<file path="src/rtl/ro_freq_counter.sv">
// Ring-oscillator frequency counter.
// Enables the ring around a delay chain, synchronises its output into clk and
// counts rising edges over a programmable window. A start/done handshake
// returns the count plus a sticky saturation flag.
// Optional feature macro: RO_PRESCALE_EN adds a PRE_LOG2-bit divider clocked by
// ro_in in front of the synchroniser, so faster rings can be measured.
module ro_freq_counter #(
  parameter int CNT_W         = 16,
  parameter int WIN_W         = 16,
  parameter int SETTLE_CYCLES = 8,
  parameter int SYNC_STAGES   = 2
`ifdef RO_PRESCALE_EN
  ,
  parameter int PRE_LOG2      = 3
`endif
) (
  input  logic             clk,
  input  logic             rst_n,
  input  logic             start,
  input  logic             abort,
  input  logic [WIN_W-1:0] gate_cycles,
  input  logic             ro_in,
  output logic             ro_en,
  output logic             busy,
  output logic             done,
  output logic [CNT_W-1:0] count,
  output logic             overflow
);

  typedef enum logic [2:0] {
    S_IDLE   = 3'd0,
    S_SETTLE = 3'd1,
    S_GATE   = 3'd2,
    S_DRAIN  = 3'd3,
    S_DONE   = 3'd4
  } state_t;

  // Timer terminal values: SETTLE lasts SETTLE_CYCLES, DRAIN lasts SYNC_STAGES+1.
  localparam logic [7:0] SETTLE_LAST = 8'(SETTLE_CYCLES - 1);
  localparam logic [7:0] DRAIN_LAST  = 8'(SYNC_STAGES);

  state_t                 r_state;
  logic [7:0]             r_tmr;
  logic [WIN_W-1:0]       r_win;
  logic [CNT_W-1:0]       r_edge;
  logic                   r_ovf_acc;
  logic                   r_ro_en;
  logic                   r_busy;
  logic                   r_done;
  logic [CNT_W-1:0]       r_count;
  logic                   r_ovf;
  logic [SYNC_STAGES-1:0] r_sync;
  logic                   r_hist;
  logic                   w_sync_in;
  logic                   w_edge;

`ifdef RO_PRESCALE_EN
  logic [PRE_LOG2-1:0] r_pre;
  logic                w_pre_clr_n;

  // Divider is held cleared whenever the ring is disabled so every window
  // starts from the same prescaler phase.
  assign w_pre_clr_n = rst_n & r_ro_en;

  // Prescaler counting ring edges in the ro_in domain.
  always_ff @(posedge ro_in or negedge w_pre_clr_n) begin
    if (!w_pre_clr_n) r_pre <= '0;
    else              r_pre <= r_pre + 1'b1;
  end

  assign w_sync_in = r_pre[PRE_LOG2-1];
`else
  assign w_sync_in = ro_in;
`endif

  // Multi-flop synchroniser followed by a history flop for edge detection.
  always_ff @(posedge clk or negedge rst_n) begin
    if (!rst_n) begin
      r_sync <= '0;
      r_hist <= 1'b0;
    end else begin
      r_sync <= {r_sync[SYNC_STAGES-2:0], w_sync_in};
      r_hist <= r_sync[SYNC_STAGES-1];
    end
  end

  assign w_edge = r_sync[SYNC_STAGES-1] & ~r_hist;

  // Measurement FSM with registered handshake outputs and saturating counter.
  always_ff @(posedge clk or negedge rst_n) begin
    if (!rst_n) begin
      r_state   <= S_IDLE;
      r_tmr     <= '0;
      r_win     <= '0;
      r_edge    <= '0;
      r_ovf_acc <= 1'b0;
      r_ro_en   <= 1'b0;
      r_busy    <= 1'b0;
      r_done    <= 1'b0;
      r_count   <= '0;
      r_ovf     <= 1'b0;
    end else begin
      r_done <= 1'b0;
      case (r_state)
        S_IDLE, S_DONE: begin
          r_state <= S_IDLE;
          if (start) begin
            if (gate_cycles == '0) begin
              // Empty window: report a zero result without touching the ring.
              r_state <= S_DONE;
              r_done  <= 1'b1;
              r_count <= '0;
              r_ovf   <= 1'b0;
            end else begin
              r_win     <= gate_cycles;
              r_edge    <= '0;
              r_ovf_acc <= 1'b0;
              r_ro_en   <= 1'b1;
              r_busy    <= 1'b1;
              r_tmr     <= '0;
              r_state   <= S_SETTLE;
            end
          end
        end
        S_SETTLE: begin
          if (abort) begin
            r_state <= S_IDLE;
            r_ro_en <= 1'b0;
            r_busy  <= 1'b0;
            r_tmr   <= '0;
          end else if (r_tmr == SETTLE_LAST) begin
            r_tmr   <= '0;
            r_state <= S_GATE;
          end else begin
            r_tmr <= r_tmr + 8'd1;
          end
        end
        S_GATE: begin
          if (abort) begin
            r_state <= S_IDLE;
            r_ro_en <= 1'b0;
            r_busy  <= 1'b0;
            r_tmr   <= '0;
          end else begin
            if (w_edge) begin
              if (&r_edge) r_ovf_acc <= 1'b1;
              else         r_edge    <= r_edge + 1'b1;
            end
            if (r_win == WIN_W'(1)) begin
              r_state <= S_DRAIN;
              r_ro_en <= 1'b0;
            end
            r_win <= r_win - WIN_W'(1);
          end
        end
        S_DRAIN: begin
          if (abort) begin
            r_state <= S_IDLE;
            r_busy  <= 1'b0;
            r_tmr   <= '0;
          end else if (r_tmr == DRAIN_LAST) begin
            r_tmr   <= '0;
            r_state <= S_DONE;
            r_busy  <= 1'b0;
            r_done  <= 1'b1;
            r_count <= r_edge;
            r_ovf   <= r_ovf_acc;
          end else begin
            r_tmr <= r_tmr + 8'd1;
          end
        end
        default: begin
          r_state <= S_IDLE;
          r_ro_en <= 1'b0;
          r_busy  <= 1'b0;
        end
      endcase
    end
  end

  assign ro_en    = r_ro_en;
  assign busy     = r_busy;
  assign done     = r_done;
  assign count    = r_count;
  assign overflow = r_ovf;

endmodule

</file>
<file path="config.mk">
export PLATFORM = asap7
export DESIGN_NAME = ro_freq_counter
export DESIGN_NICKNAME = d
export VERILOG_FILES = /design/src/rtl/ro_freq_counter.sv
export SDC_FILE = /design/constraint.sdc
export NUM_CORES = 1
export LEC_CHECK = 0
export BUFFER_PORTS_ARGS = -buffer_cell BUFx2_ASAP7_75t_R
export CORE_MARGIN = 1.5
export CORE_UTILIZATION = 23
export CORNER = BC
export DETAILED_ROUTE_END_ITERATION = 6
export PLACE_DENSITY = 0.5
export SLEW_MARGIN = 20
export SYNTH_ARGS = -nofsm -noshare
export SYNTH_HDL_FRONTEND = slang
export SYNTH_SLANG_ARGS = --single-unit
</file>
<file path="constraint.sdc">
# times in ps, capacitances in fF
create_clock -name clk -period 263 [get_ports clk]
set_input_delay 26.3 -clock clk [delete_from_list [all_inputs] [get_ports clk]]
set_output_delay 26.3 -clock clk [all_outputs]
set_load 2 [all_outputs]
</file>
==> impl_metrics.env, run 1 <==
export IMPL_reg2regPathDepth=6
export IMPL_first_pass_iters=4
export IMPL_clk_pin_slew_worst_paths_ps=18
export IMPL_status="complete, no violations"
export IMPL_top_layer="M5"
export IMPL_dieArea_sq_um=339
export IMPL_grt_max_degree=41
export IMPL_cp_required_ps=297
export IMPL_synth_area_sq_um=54.7
export IMPL_reg2reg_slack_ps=24
export IMPL_die_x_um=18.4
export IMPL_initial_core_util=0.235
export IMPL_timing_fmax_ghz=4.19
export IMPL_rows=56
export IMPL_dpl_hpwl_um=846
export IMPL_grt_pass1_vias=3657
export IMPL_place_gp_congestion=0.524
export IMPL_postLayoutCoreUtil=0.282
export IMPL_start_kind="flop"
export IMPL_synth_async_reset_ratio=1.00
export IMPL_crit_arrival_ps=272
export IMPL_worstMarginPinSlew_ps=145
export IMPL_synth_common_cells="67 x DFFASRHQNx1, 50 x INVx1, 37 x AO21x1, 36 x OR3x1, 28 x OAI21x1"
export IMPL_hold_class="input pin to flop"
export IMPL_cts_inserted_buffers=9
export IMPL_synthCells=384
export IMPL_cts_setup_buffers=0
export IMPL_power_leakage_nw=29.6
export IMPL_crit_start="r_state[1]$_DFFE_PN0P_"
export IMPL_cts_sinks=67
export IMPL_yosysTopAreaCell="DFFASRHQNx1"
export IMPL_final_hold_viol_count=0
export IMPL_dr_wl_m4_um=82
export IMPL_yosysMostFrequentCell="DFFASRHQNx1"
export IMPL_die_h_um=18.4
export IMPL_power_density_mw_per_mm2=26500
export IMPL_drtIter0Drc=96
export IMPL_drive_gt1_frac=0.241
export IMPL_route_detailed_drc=0
export IMPL_vias_per_cell=6.32
export IMPL_diodes=0
export IMPL_endpoint="r_edge[5]$_DFFE_PN0P_"
export IMPL_holdWs_ps=3.63
export IMPL_yosys_warnings=1
export IMPL_skew_ps=2.65
export IMPL_ir_drop_uv=5000
export IMPL_avgRoutedWirePerCell_um=1.81
export IMPL_h_tree_depth=3
export IMPL_slowest_delay_ps=65
export IMPL_synth_ff_type="DFFASRHQNx1"
export IMPL_rr_endpoint="r_edge[5]$_DFFE_PN0P_"
export IMPL_path_cells="NAND2x2 -> NOR2x1 -> AOI21x1 -> AND4x2 -> OA211x2 -> AO221x2"
export IMPL_wl_m2_um=496
export IMPL_grt_overflow=0
export IMPL_cap_viol_max_count=0
export IMPL_cp_buffers_inverters=0
export IMPL_io_buffers=40
export IMPL_num_vias=3904
export IMPL_rsz0062_at_grt="false"
export IMPL_r2r_start="r_state[1]$_DFFE_PN0P_"
export IMPL_fin_crit_sh=0.907
export IMPL_synth_cell_types=39
export IMPL_cts_tree="done"
export IMPL_nets=522
export IMPL_end_kind="flop"
export IMPL_postRouteWirelength_um=1120
export IMPL_cts_root_buffer="BUFx4"
export IMPL_path_delay_family="simple AND/OR/NAND/NOR gates"
export IMPL_clkLatencyLatePin_ps=47
export IMPL_min_period_ps=239
export IMPL_ant_nets=0
export IMPL_synth_ff_latch_count=67
export IMPL_syn2layout_area_growth_pct=20.0
export IMPL_synth_seq_area_share=0.465
export IMPL_synth_avg_cell_area_sq_um=0.142
export IMPL_setup_viol=0
export IMPL_path_depth=6
export IMPL_io_pins=41
export IMPL_relSlewSlack=0.548
export IMPL_max_clock_path_buffers=2
export IMPL_design_core_area_sq_um=233
export IMPL_slowest_stage="DFFASRHQNx1"
export IMPL_grtUsageTotal=0.0408
export IMPL_maxSlewViolCount=0
export IMPL_yosys_top_cells_area="DFFASRHQNx1 46%, OAI21x1 6.0%, AO21x1 5.9%, OR3x1 5.8%, INVx1 4.0%"
export IMPL_tns_ps=0
export IMPL_m3_length_um=506
export IMPL_crit_type="flop to flop"
export IMPL_synth_top_area_frac=0.465
export IMPL_placed_area_sq_um=63.0
export IMPL_grt_pass1_wl_um=1820
export IMPL_fin_area_sq_um=65.6
export IMPL_cp_max_fo=15
[per-stage QoR]
| step | power [mW] | cells | worst slack (ps) |
|---|---|---|---|
| floorplan | 1.30 | 450 | 53.8 |
| global placement | 1.44 | 592 | 32.5 |
| detailed placement | 1.44 | 592 | 29.7 |
| CTS | 1.75 | 617 | 26.4 |
| global route | 1.81 | 618 | 16.6 |
| finish | 1.74 | 618 | 24.5 |
[worst register-to-register path: cells and delay by family (launching register included)]
| kind | cells | stage delay (ps) |
|---|---|---|
| AOI/OAI and AO/OA | 3 | 71 |
| DFF | 1 | 65 |
| and+or+nand+nor | 3 | 90 |
[metal layers]
layer | vias up | track usage
M7 | - | 0
M6 | 0 | 0
M5 | 0 | 0.0133
M4 | 28 | 0.0135
M3 | 177 | 0.0745
M2 | 2175 | 0.0990
M1 | 1524 | -
[repair_timing]
action | 4_1_cts | 5_1_grt
gates resized for setup | 0 | 0
endpoints found under the hold margin | 7 | 1
hold buffers | 9 | 1
[logic make-up after synthesis]
logic type	count (synthesis)	share of synthesized area
flip-flops	67	0.465
AO/OA/AOI/OAI	121	0.243
XOR/XNOR	3	0.00880
other	1	0.000800
buffers and inverters	70	0.0704
AND/OR/NAND/NOR	122	0.213
[worst min path at each step]
stage                               start  slack (ps)  cells after the start                     to
final                     gate_cycles[12]           4                      4  r_win[12]$_DFFE_PN0P_
after CTS                           rst_n           2                      1         done$_DFF_PN0_
after global placement              ro_in          27                      1    r_sync[0]$_DFF_PN0_
after global routing      gate_cycles[12]         0.4                      4  r_win[12]$_DFFE_PN0P_
after floorplan                     rst_n           9                      0       busy$_DFFE_PN0P_
after detailed placement            ro_in          28                      1    r_sync[0]$_DFF_PN0_
[cell usage in the layout, fill, tap and decap left out, drive strengths merged, types with 5 or more instances in the layout]
cell type	Yosys	routed
OA21	16	16
OR4	8	8
NAND2	9	9
OAI21	28	28
OAI22	6	6
AO21	39	39
TIEHI	1	67
AOI22	6	6
AO32	7	7
NOR3	5	5
NOR2	11	11
AND2	11	11
AND4	11	11
AOI21	12	12
OR2	7	7
DFFASRHQN	67	67
OR3	37	37
AND3	16	16
INV	52	56
BUF	18	70
[area by class of cell]
class	count	area, sq um
Inverter	52	2.32
Clock buffer	12	1.56
Tie cell	67	2.93
Tap cell	112	3.27
Multi-Input combinational cell	246	25.4
Sequential cell	67	25.4
Fill cell	1090	167
Clock inverter	4	0.365
Timing Repair Buffer	58	4.40
[sequential cells by signal, indices dropped and copies added, names as in the netlist]
signal     flops
count         16
r_hist         1
busy           1
r_edge        16
done           1
r_ovf_acc      1
ro_en          1
r_win         16
r_state        3
r_tmr          8
overflow       1
r_sync         2
[power breakdown]
part	total, mW	switching [mW]	leakage [nW]	internal [mW]
registers	0.656	0.146	7.54	0.510
logic	0.772	0.426	20.5	0.346
clock network	0.311	0.151	1.57	0.160
total	1.74	0.722	29.6	1.02
Note: power is estimated with default switching activity, not from simulation.
==> run 2: changes to the inputs <==
==> constraint.sdc (replaced) <==
# times in ps, capacitances in fF
create_clock -name clk -period 263 [get_ports clk]
set_input_delay 0 -clock clk [delete_from_list [all_inputs] [get_ports clk]]
set_output_delay 0 -clock clk [all_outputs]
set_load 2 [all_outputs]
==> impl_metrics.env, run 2 (synthesis results as in run 1) <==
export IMPL_grt_overflow=0
export IMPL_drtIter0Drc=111
export IMPL_stdcell_count=663
export IMPL_p_seq_frac=0.366
export IMPL_fillCellCount=1073
export IMPL_place_gp_congestion=0.527
export IMPL_final_cell_mix="95 x BUFx2, 67 x DFFASRHQNx1, 67 x TIEHIx1"
export IMPL_end_kind="flop"
export IMPL_dieArea_sq_um=339
export IMPL_m3_length_um=546
export IMPL_max_clock_path_buffers=2
export IMPL_cts_tree="done"
export IMPL_fin_crit_sh=0.900
export IMPL_nets=568
export IMPL_rsz0062_at_grt="false"
export IMPL_cts_resized=0
export IMPL_diodes=0
export IMPL_clkPwrFrac=0.162
export IMPL_postRouteWirelength_um=1160
export IMPL_first_pass_iters=3
export IMPL_start_kind="flop"
export IMPL_postLayoutCoreUtil=0.296
export IMPL_grtUsageTotal=0.0423
export IMPL_maxSlewViolCount=0
export IMPL_status="complete, no violations"
export IMPL_cts_sinks=67
export IMPL_grt_pass1_wl_um=1910
export IMPL_fin_area_sq_um=68.8
export IMPL_power_density_mw_per_mm2=25600
export IMPL_crit_arrival_ps=271
export IMPL_combPwrFrac=0.472
export IMPL_final_common_cell="BUFx2"
export IMPL_num_vias=4143
export IMPL_io_buffers=40
export IMPL_layout_setup_ws_ps=26.2
export IMPL_skew_ps=3.10
export IMPL_tns_ps=0
export IMPL_syn2layout_area_growth_pct=25.8
export IMPL_worstMarginPinSlew_ps=147
export IMPL_dr_wl_m4_um=80
export IMPL_clk_pin_slew_worst_paths_ps=17
export IMPL_clkLatencyLatePin_ps=47
export IMPL_preCtsSetupSlack_ps=27.4
export IMPL_grt_pass1_vias=3839
export IMPL_die_h_um=18.4
export IMPL_crit_type="flop to flop"
export IMPL_dpl_hpwl_um=843
export IMPL_design_core_area_sq_um=233
export IMPL_die_x_um=18.4
export IMPL_rows=56
export IMPL_cp_max_fo=16
export IMPL_setup_viol=0
export IMPL_timing_fmax_ghz=4.22
export IMPL_io_pins=41
export IMPL_swShare=0.412
export IMPL_power_leakage_nw=31.5
export IMPL_ir_drop_uv=5130
export IMPL_p_int_mw=1.04
export IMPL_cts_inserted_buffers=9
export IMPL_cp_required_ps=297
export IMPL_h_tree_depth=3
export IMPL_grt_max_degree=42
export IMPL_avgRoutedWirePerCell_um=1.75
export IMPL_drive_gt1_frac=0.303
export IMPL_cts_root_buffer="BUFx4"
export IMPL_min_period_ps=237
export IMPL_p_sw_mw=0.726
export IMPL_placed_area_sq_um=62.9
export IMPL_hold_class="input pin to flop"
export IMPL_final_hold_viol_count=0
export IMPL_vias_per_cell=6.25
export IMPL_route_detailed_drc=0
export IMPL_dp_cells=591
export IMPL_cap_viol_max_count=0
export IMPL_relSlewSlack=0.540
export IMPL_initial_core_util=0.235
export IMPL_wl_m2_um=499
export IMPL_ant_nets=0
run 2: changes by cell type in the layout (fill, tap and decap cells not counted), sizes merged:
cell / before / now
BUF: 70 / 116
INV: 56 / 55
run 2: metrics by stage:
| step | power, mW | hold WS [ps] |
|---|---|---|
| 2_1_floorplan | 1.30 | -16.9 |
| 3_3_place_gp | 1.43 | 1.24 |
| 3_5_place_dp | 1.44 | 1.16 |
| 4_1_cts | 1.76 | 0.186 |
| 5_1_grt | 1.84 | 0.272 |
| 6_report | 1.76 | 1.49 |
run 2: power groups by stage:
stage | clock [mW] | sequential (mW) | combinational (mW)
5_1_grt | 0.304 | 0.655 | 0.879
6_report | 0.285 | 0.645 | 0.833
3_3_place_gp | 0 | 0.664 | 0.764
3_5_place_dp | 0 | 0.666 | 0.771
2_1_floorplan | 0 | 0.629 | 0.671
4_1_cts | 0.292 | 0.657 | 0.814
run 2: timing repair:
action                                  CTS  global route
endpoints found under the hold margin    62             0
endpoints found under the setup margin    0             1
setup buffers                             0             3
hold buffers                             54             0
run 2: path summary, 6_finish.rpt:
| path | cells after the start | start | slack (ps) | end |
|---|---|---|---|---|
| min in group asynchronous | 6 | rst_n | 6 | done$_DFF_PN0_ |
| hold reg to reg | 1 | r_sync[0]$_DFF_PN0_ | 32 | r_sync[1]$_DFF_PN0_ |
| setup / recovery | 8 | r_state[0]$_DFFE_PN0P_ | 26 | r_win[10]$_DFFE_PN0P_ |
| setup reg to reg | 8 | r_state[0]$_DFFE_PN0P_ | 26 | r_win[10]$_DFFE_PN0P_ |
| max in group asynchronous | 5 | rst_n | 208 | r_win[11]$_DFFE_PN0P_ |
| hold / removal | 6 | gate_cycles[8] | 1 | r_win[8]$_DFFE_PN0P_ |
run 2: final cells by class:
| type | count | area, sq um | area share |
|---|---|---|---|
| Multi-Input combinational cell | 246 | 25.4 | 0.369 |
| Sequential cell | 67 | 25.4 | 0.369 |
| Clock buffer | 12 | 1.46 | 0.0212 |
| Inverter | 52 | 2.32 | 0.0337 |
| Tap cell | 112 | 3.27 | 0.0475 |
| Clock inverter | 3 | 0.248 | 0.00360 |
| Tie cell | 67 | 2.93 | 0.0426 |
| Timing Repair Buffer | 104 | 7.79 | 0.113 |
run 2: routing by layer:
layer,up-vias,part of all wire,GRT usage
M2,2308,0.43,0.101
M3,188,0.47,0.0780
M5,0,0.029,0.0143
M6,0,0,0
M1,1615,-,-
M4,32,0.069,0.0147
M7,-,0,0
run 2: critical path: stages (launching register included):
cell,delay [ps]
DFFASRHQNx1,53
NAND2x2,12
NOR2x1,16
AOI21x1,22
AND2x2,43
BUFx3,30
OA21x2,16
OAI22x1,10
BUFx2,16
==> run 3: changes to the inputs <==
- CORE_UTILIZATION: 23 -> 24
- PLACE_DENSITY: 0.5 -> 0.51
==> impl_metrics.env, run 3 (synthesis results as in run 1) <==
export IMPL_slowest_stage="DFFASRHQNx1"
export IMPL_end_kind="flop"
export IMPL_cts_inserted_buffers=9
export IMPL_power_density_mw_per_mm2=26000
export IMPL_rows=55
export IMPL_grtUsagem3=0.0856
export IMPL_whs_path_depth=4
export IMPL_drtIter0Drc=93
export IMPL_setup_viol=0
export IMPL_p_sw_mw=0.739
export IMPL_min_from="gate_cycles[0]"
export IMPL_clkPwrFrac=0.174
export IMPL_die_x_um=18.1
export IMPL_cap_viol_max_count=0
export IMPL_rsz0062_at_grt="false"
export IMPL_postLayoutCoreUtil=0.308
export IMPL_avgRoutedWirePerCell_um=1.79
export IMPL_cp_max_fo=21
export IMPL_hold_path_end="r_win[0]$_DFFE_PN0P_"
export IMPL_cp_required_ps=307
export IMPL_skew_ps=3.78
export IMPL_placed_area_sq_um=62.9
export IMPL_grtUsageTotal=0.0451
export IMPL_dpl_hpwl_um=837
export IMPL_first_pass_iters=2
export IMPL_cts_tree="done"
export IMPL_initial_core_util=0.244
export IMPL_slowest_delay_ps=50
export IMPL_m4_usage=0.0125
export IMPL_grt_max_degree=35
export IMPL_tns_ps=0
export IMPL_cts_root_buffer="BUFx4"
export IMPL_dieArea_sq_um=327
export IMPL_crit_arrival_ps=283
export IMPL_final_cell_mix="96 x BUFx2, 67 x DFFASRHQNx1, 67 x TIEHIx1"
export IMPL_h_tree_depth=3
export IMPL_dp_cells=590
export IMPL_maxSlewViolCount=0
export IMPL_path_cells="NAND2x2 -> NOR2x1 -> AOI21x1 -> AND2x2 -> BUFx3 -> OA21x2 -> OAI22x1 -> BUFx2"
export IMPL_min_period_ps=239
export IMPL_fin_crit_sh=0.908
export IMPL_rr_endpoint="r_win[12]$_DFFE_PN0P_"
export IMPL_num_vias=4150
export IMPL_r2r_start="r_state[1]$_DFFE_PN0P_"
export IMPL_syn2layout_area_growth_pct=26.1
export IMPL_power_leakage_nw=31.5
export IMPL_crit_type="flop to flop"
export IMPL_p_total_mw=1.79
export IMPL_hold_class="input pin to flop"
export IMPL_max_clock_path_buffers=2
export IMPL_ir_drop_uv=5250
export IMPL_io_pins=41
export IMPL_die_h_um=18.1
export IMPL_grt_pass1_vias=3910
export IMPL_combPwrFrac=0.466
export IMPL_io_buffers=40
export IMPL_clkLatencyLatePin_ps=48
export IMPL_cts_resized=0
export IMPL_worstMarginPinSlew_ps=118
export IMPL_cp_buffers_inverters=2
export IMPL_preCtsSetupSlack_ps=31.4
export IMPL_reg2regPathDepth=8
export IMPL_start_kind="flop"
export IMPL_diodes=0
export IMPL_grt_overflow=0
export IMPL_path_delay_family="simple AND/OR/NAND/NOR gates"
export IMPL_status="complete, no violations"
export IMPL_p_seq_frac=0.360
export IMPL_final_common_cell="BUFx2"
export IMPL_nets=568
export IMPL_swShare=0.412
export IMPL_grt_pass1_wl_um=1910
export IMPL_grt_use_m2=0.108
export IMPL_vias_per_cell=6.27
export IMPL_holdWs_ps=1.49
export IMPL_place_gp_congestion=0.524
export IMPL_route_detailed_drc=0
export IMPL_busiest_layer="M2"
export IMPL_final_hold_viol_count=0
export IMPL_layout_setup_ws_ps=24.3
export IMPL_stdcell_count=662
export IMPL_clk_pin_slew_worst_paths_ps=18
export IMPL_p_int_mw=1.05
export IMPL_timing_fmax_ghz=4.19
export IMPL_drive_gt1_frac=0.304
export IMPL_reg2reg_slack_ps=24
export IMPL_ant_nets=0
export IMPL_cts_sinks=67
export IMPL_relSlewSlack=0.630
export IMPL_postRouteWirelength_um=1180
export IMPL_design_core_area_sq_um=224
export IMPL_fin_area_sq_um=68.9
[run 3: cell types whose count changed in the layout (fill, tap and decap cells not counted), sizes merged]
cell	previous run	this run
INV	55	56
[run 3: area by class of cell]
class                   count  area, sq um
fillers                  1070          155
flip-flops and latches     67         25.4
multi-input cells         246         25.4
repair buffers            104         7.76
well taps                 110         3.21
tie cells                  67         2.93
inverters                  52         2.32
clock buffers              12         1.56
clock inverters             4        0.365
[run 3: layer usage]
layer	part of all wire	up-vias	wire length, um
M7	0	-	0
M6	0	0	0
M5	0.027	0	32
M4	0.059	32	70
M3	0.48	149	562
M2	0.44	2353	517
M1	-	1616	-
[run 3: power by group through the flow]
stage | Combinational (mW) | Sequential, mW | Clock (mW)
after detailed placement | 0.790 | 0.656 | 0
after CTS | 0.839 | 0.647 | 0.319
after floorplan | 0.671 | 0.629 | 0
final | 0.835 | 0.645 | 0.313
after global placement | 0.782 | 0.654 | 0
after global routing | 0.881 | 0.658 | 0.332
[run 3: timing repair]
action                                 in CTS  in global routing
endpoints found under the hold margin      53                  1
hold buffers                               55                  1
setup buffers                               0                  0
[run 3: worst max-delay path by stage]
stage / start / to / slack [ps] / depth (start not counted)
after CTS: r_state[1]$_DFFE_PN0P_ / r_win[12]$_DFFE_PN0P_ / 26 / 8
after global routing: r_state[0]$_DFFE_PN0P_ / count[13]$_DFFE_PN0P_ / 16 / 6
after global placement: r_edge[9]$_DFFE_PN0P_ / r_edge[5]$_DFFE_PN0P_ / 36 / 6
after floorplan: r_tmr[3]$_DFFE_PN0P_ / count[0]$_DFFE_PN0P_ / 54 / 6
after detailed placement: r_state[0]$_DFFE_PN0P_ / count[13]$_DFFE_PN0P_ / 31 / 6
final: r_state[1]$_DFFE_PN0P_ / r_win[12]$_DFFE_PN0P_ / 24 / 8
[run 3: worst register-to-register path, stage delays in order, from the launching register on]
cell and delay [ps]:
DFFASRHQNx1 50, NAND2x2 17, NOR2x1 17, AOI21x1 29, AND2x2 51, BUFx3 30, OA21x2 17, OAI22x1 8
BUFx2 17
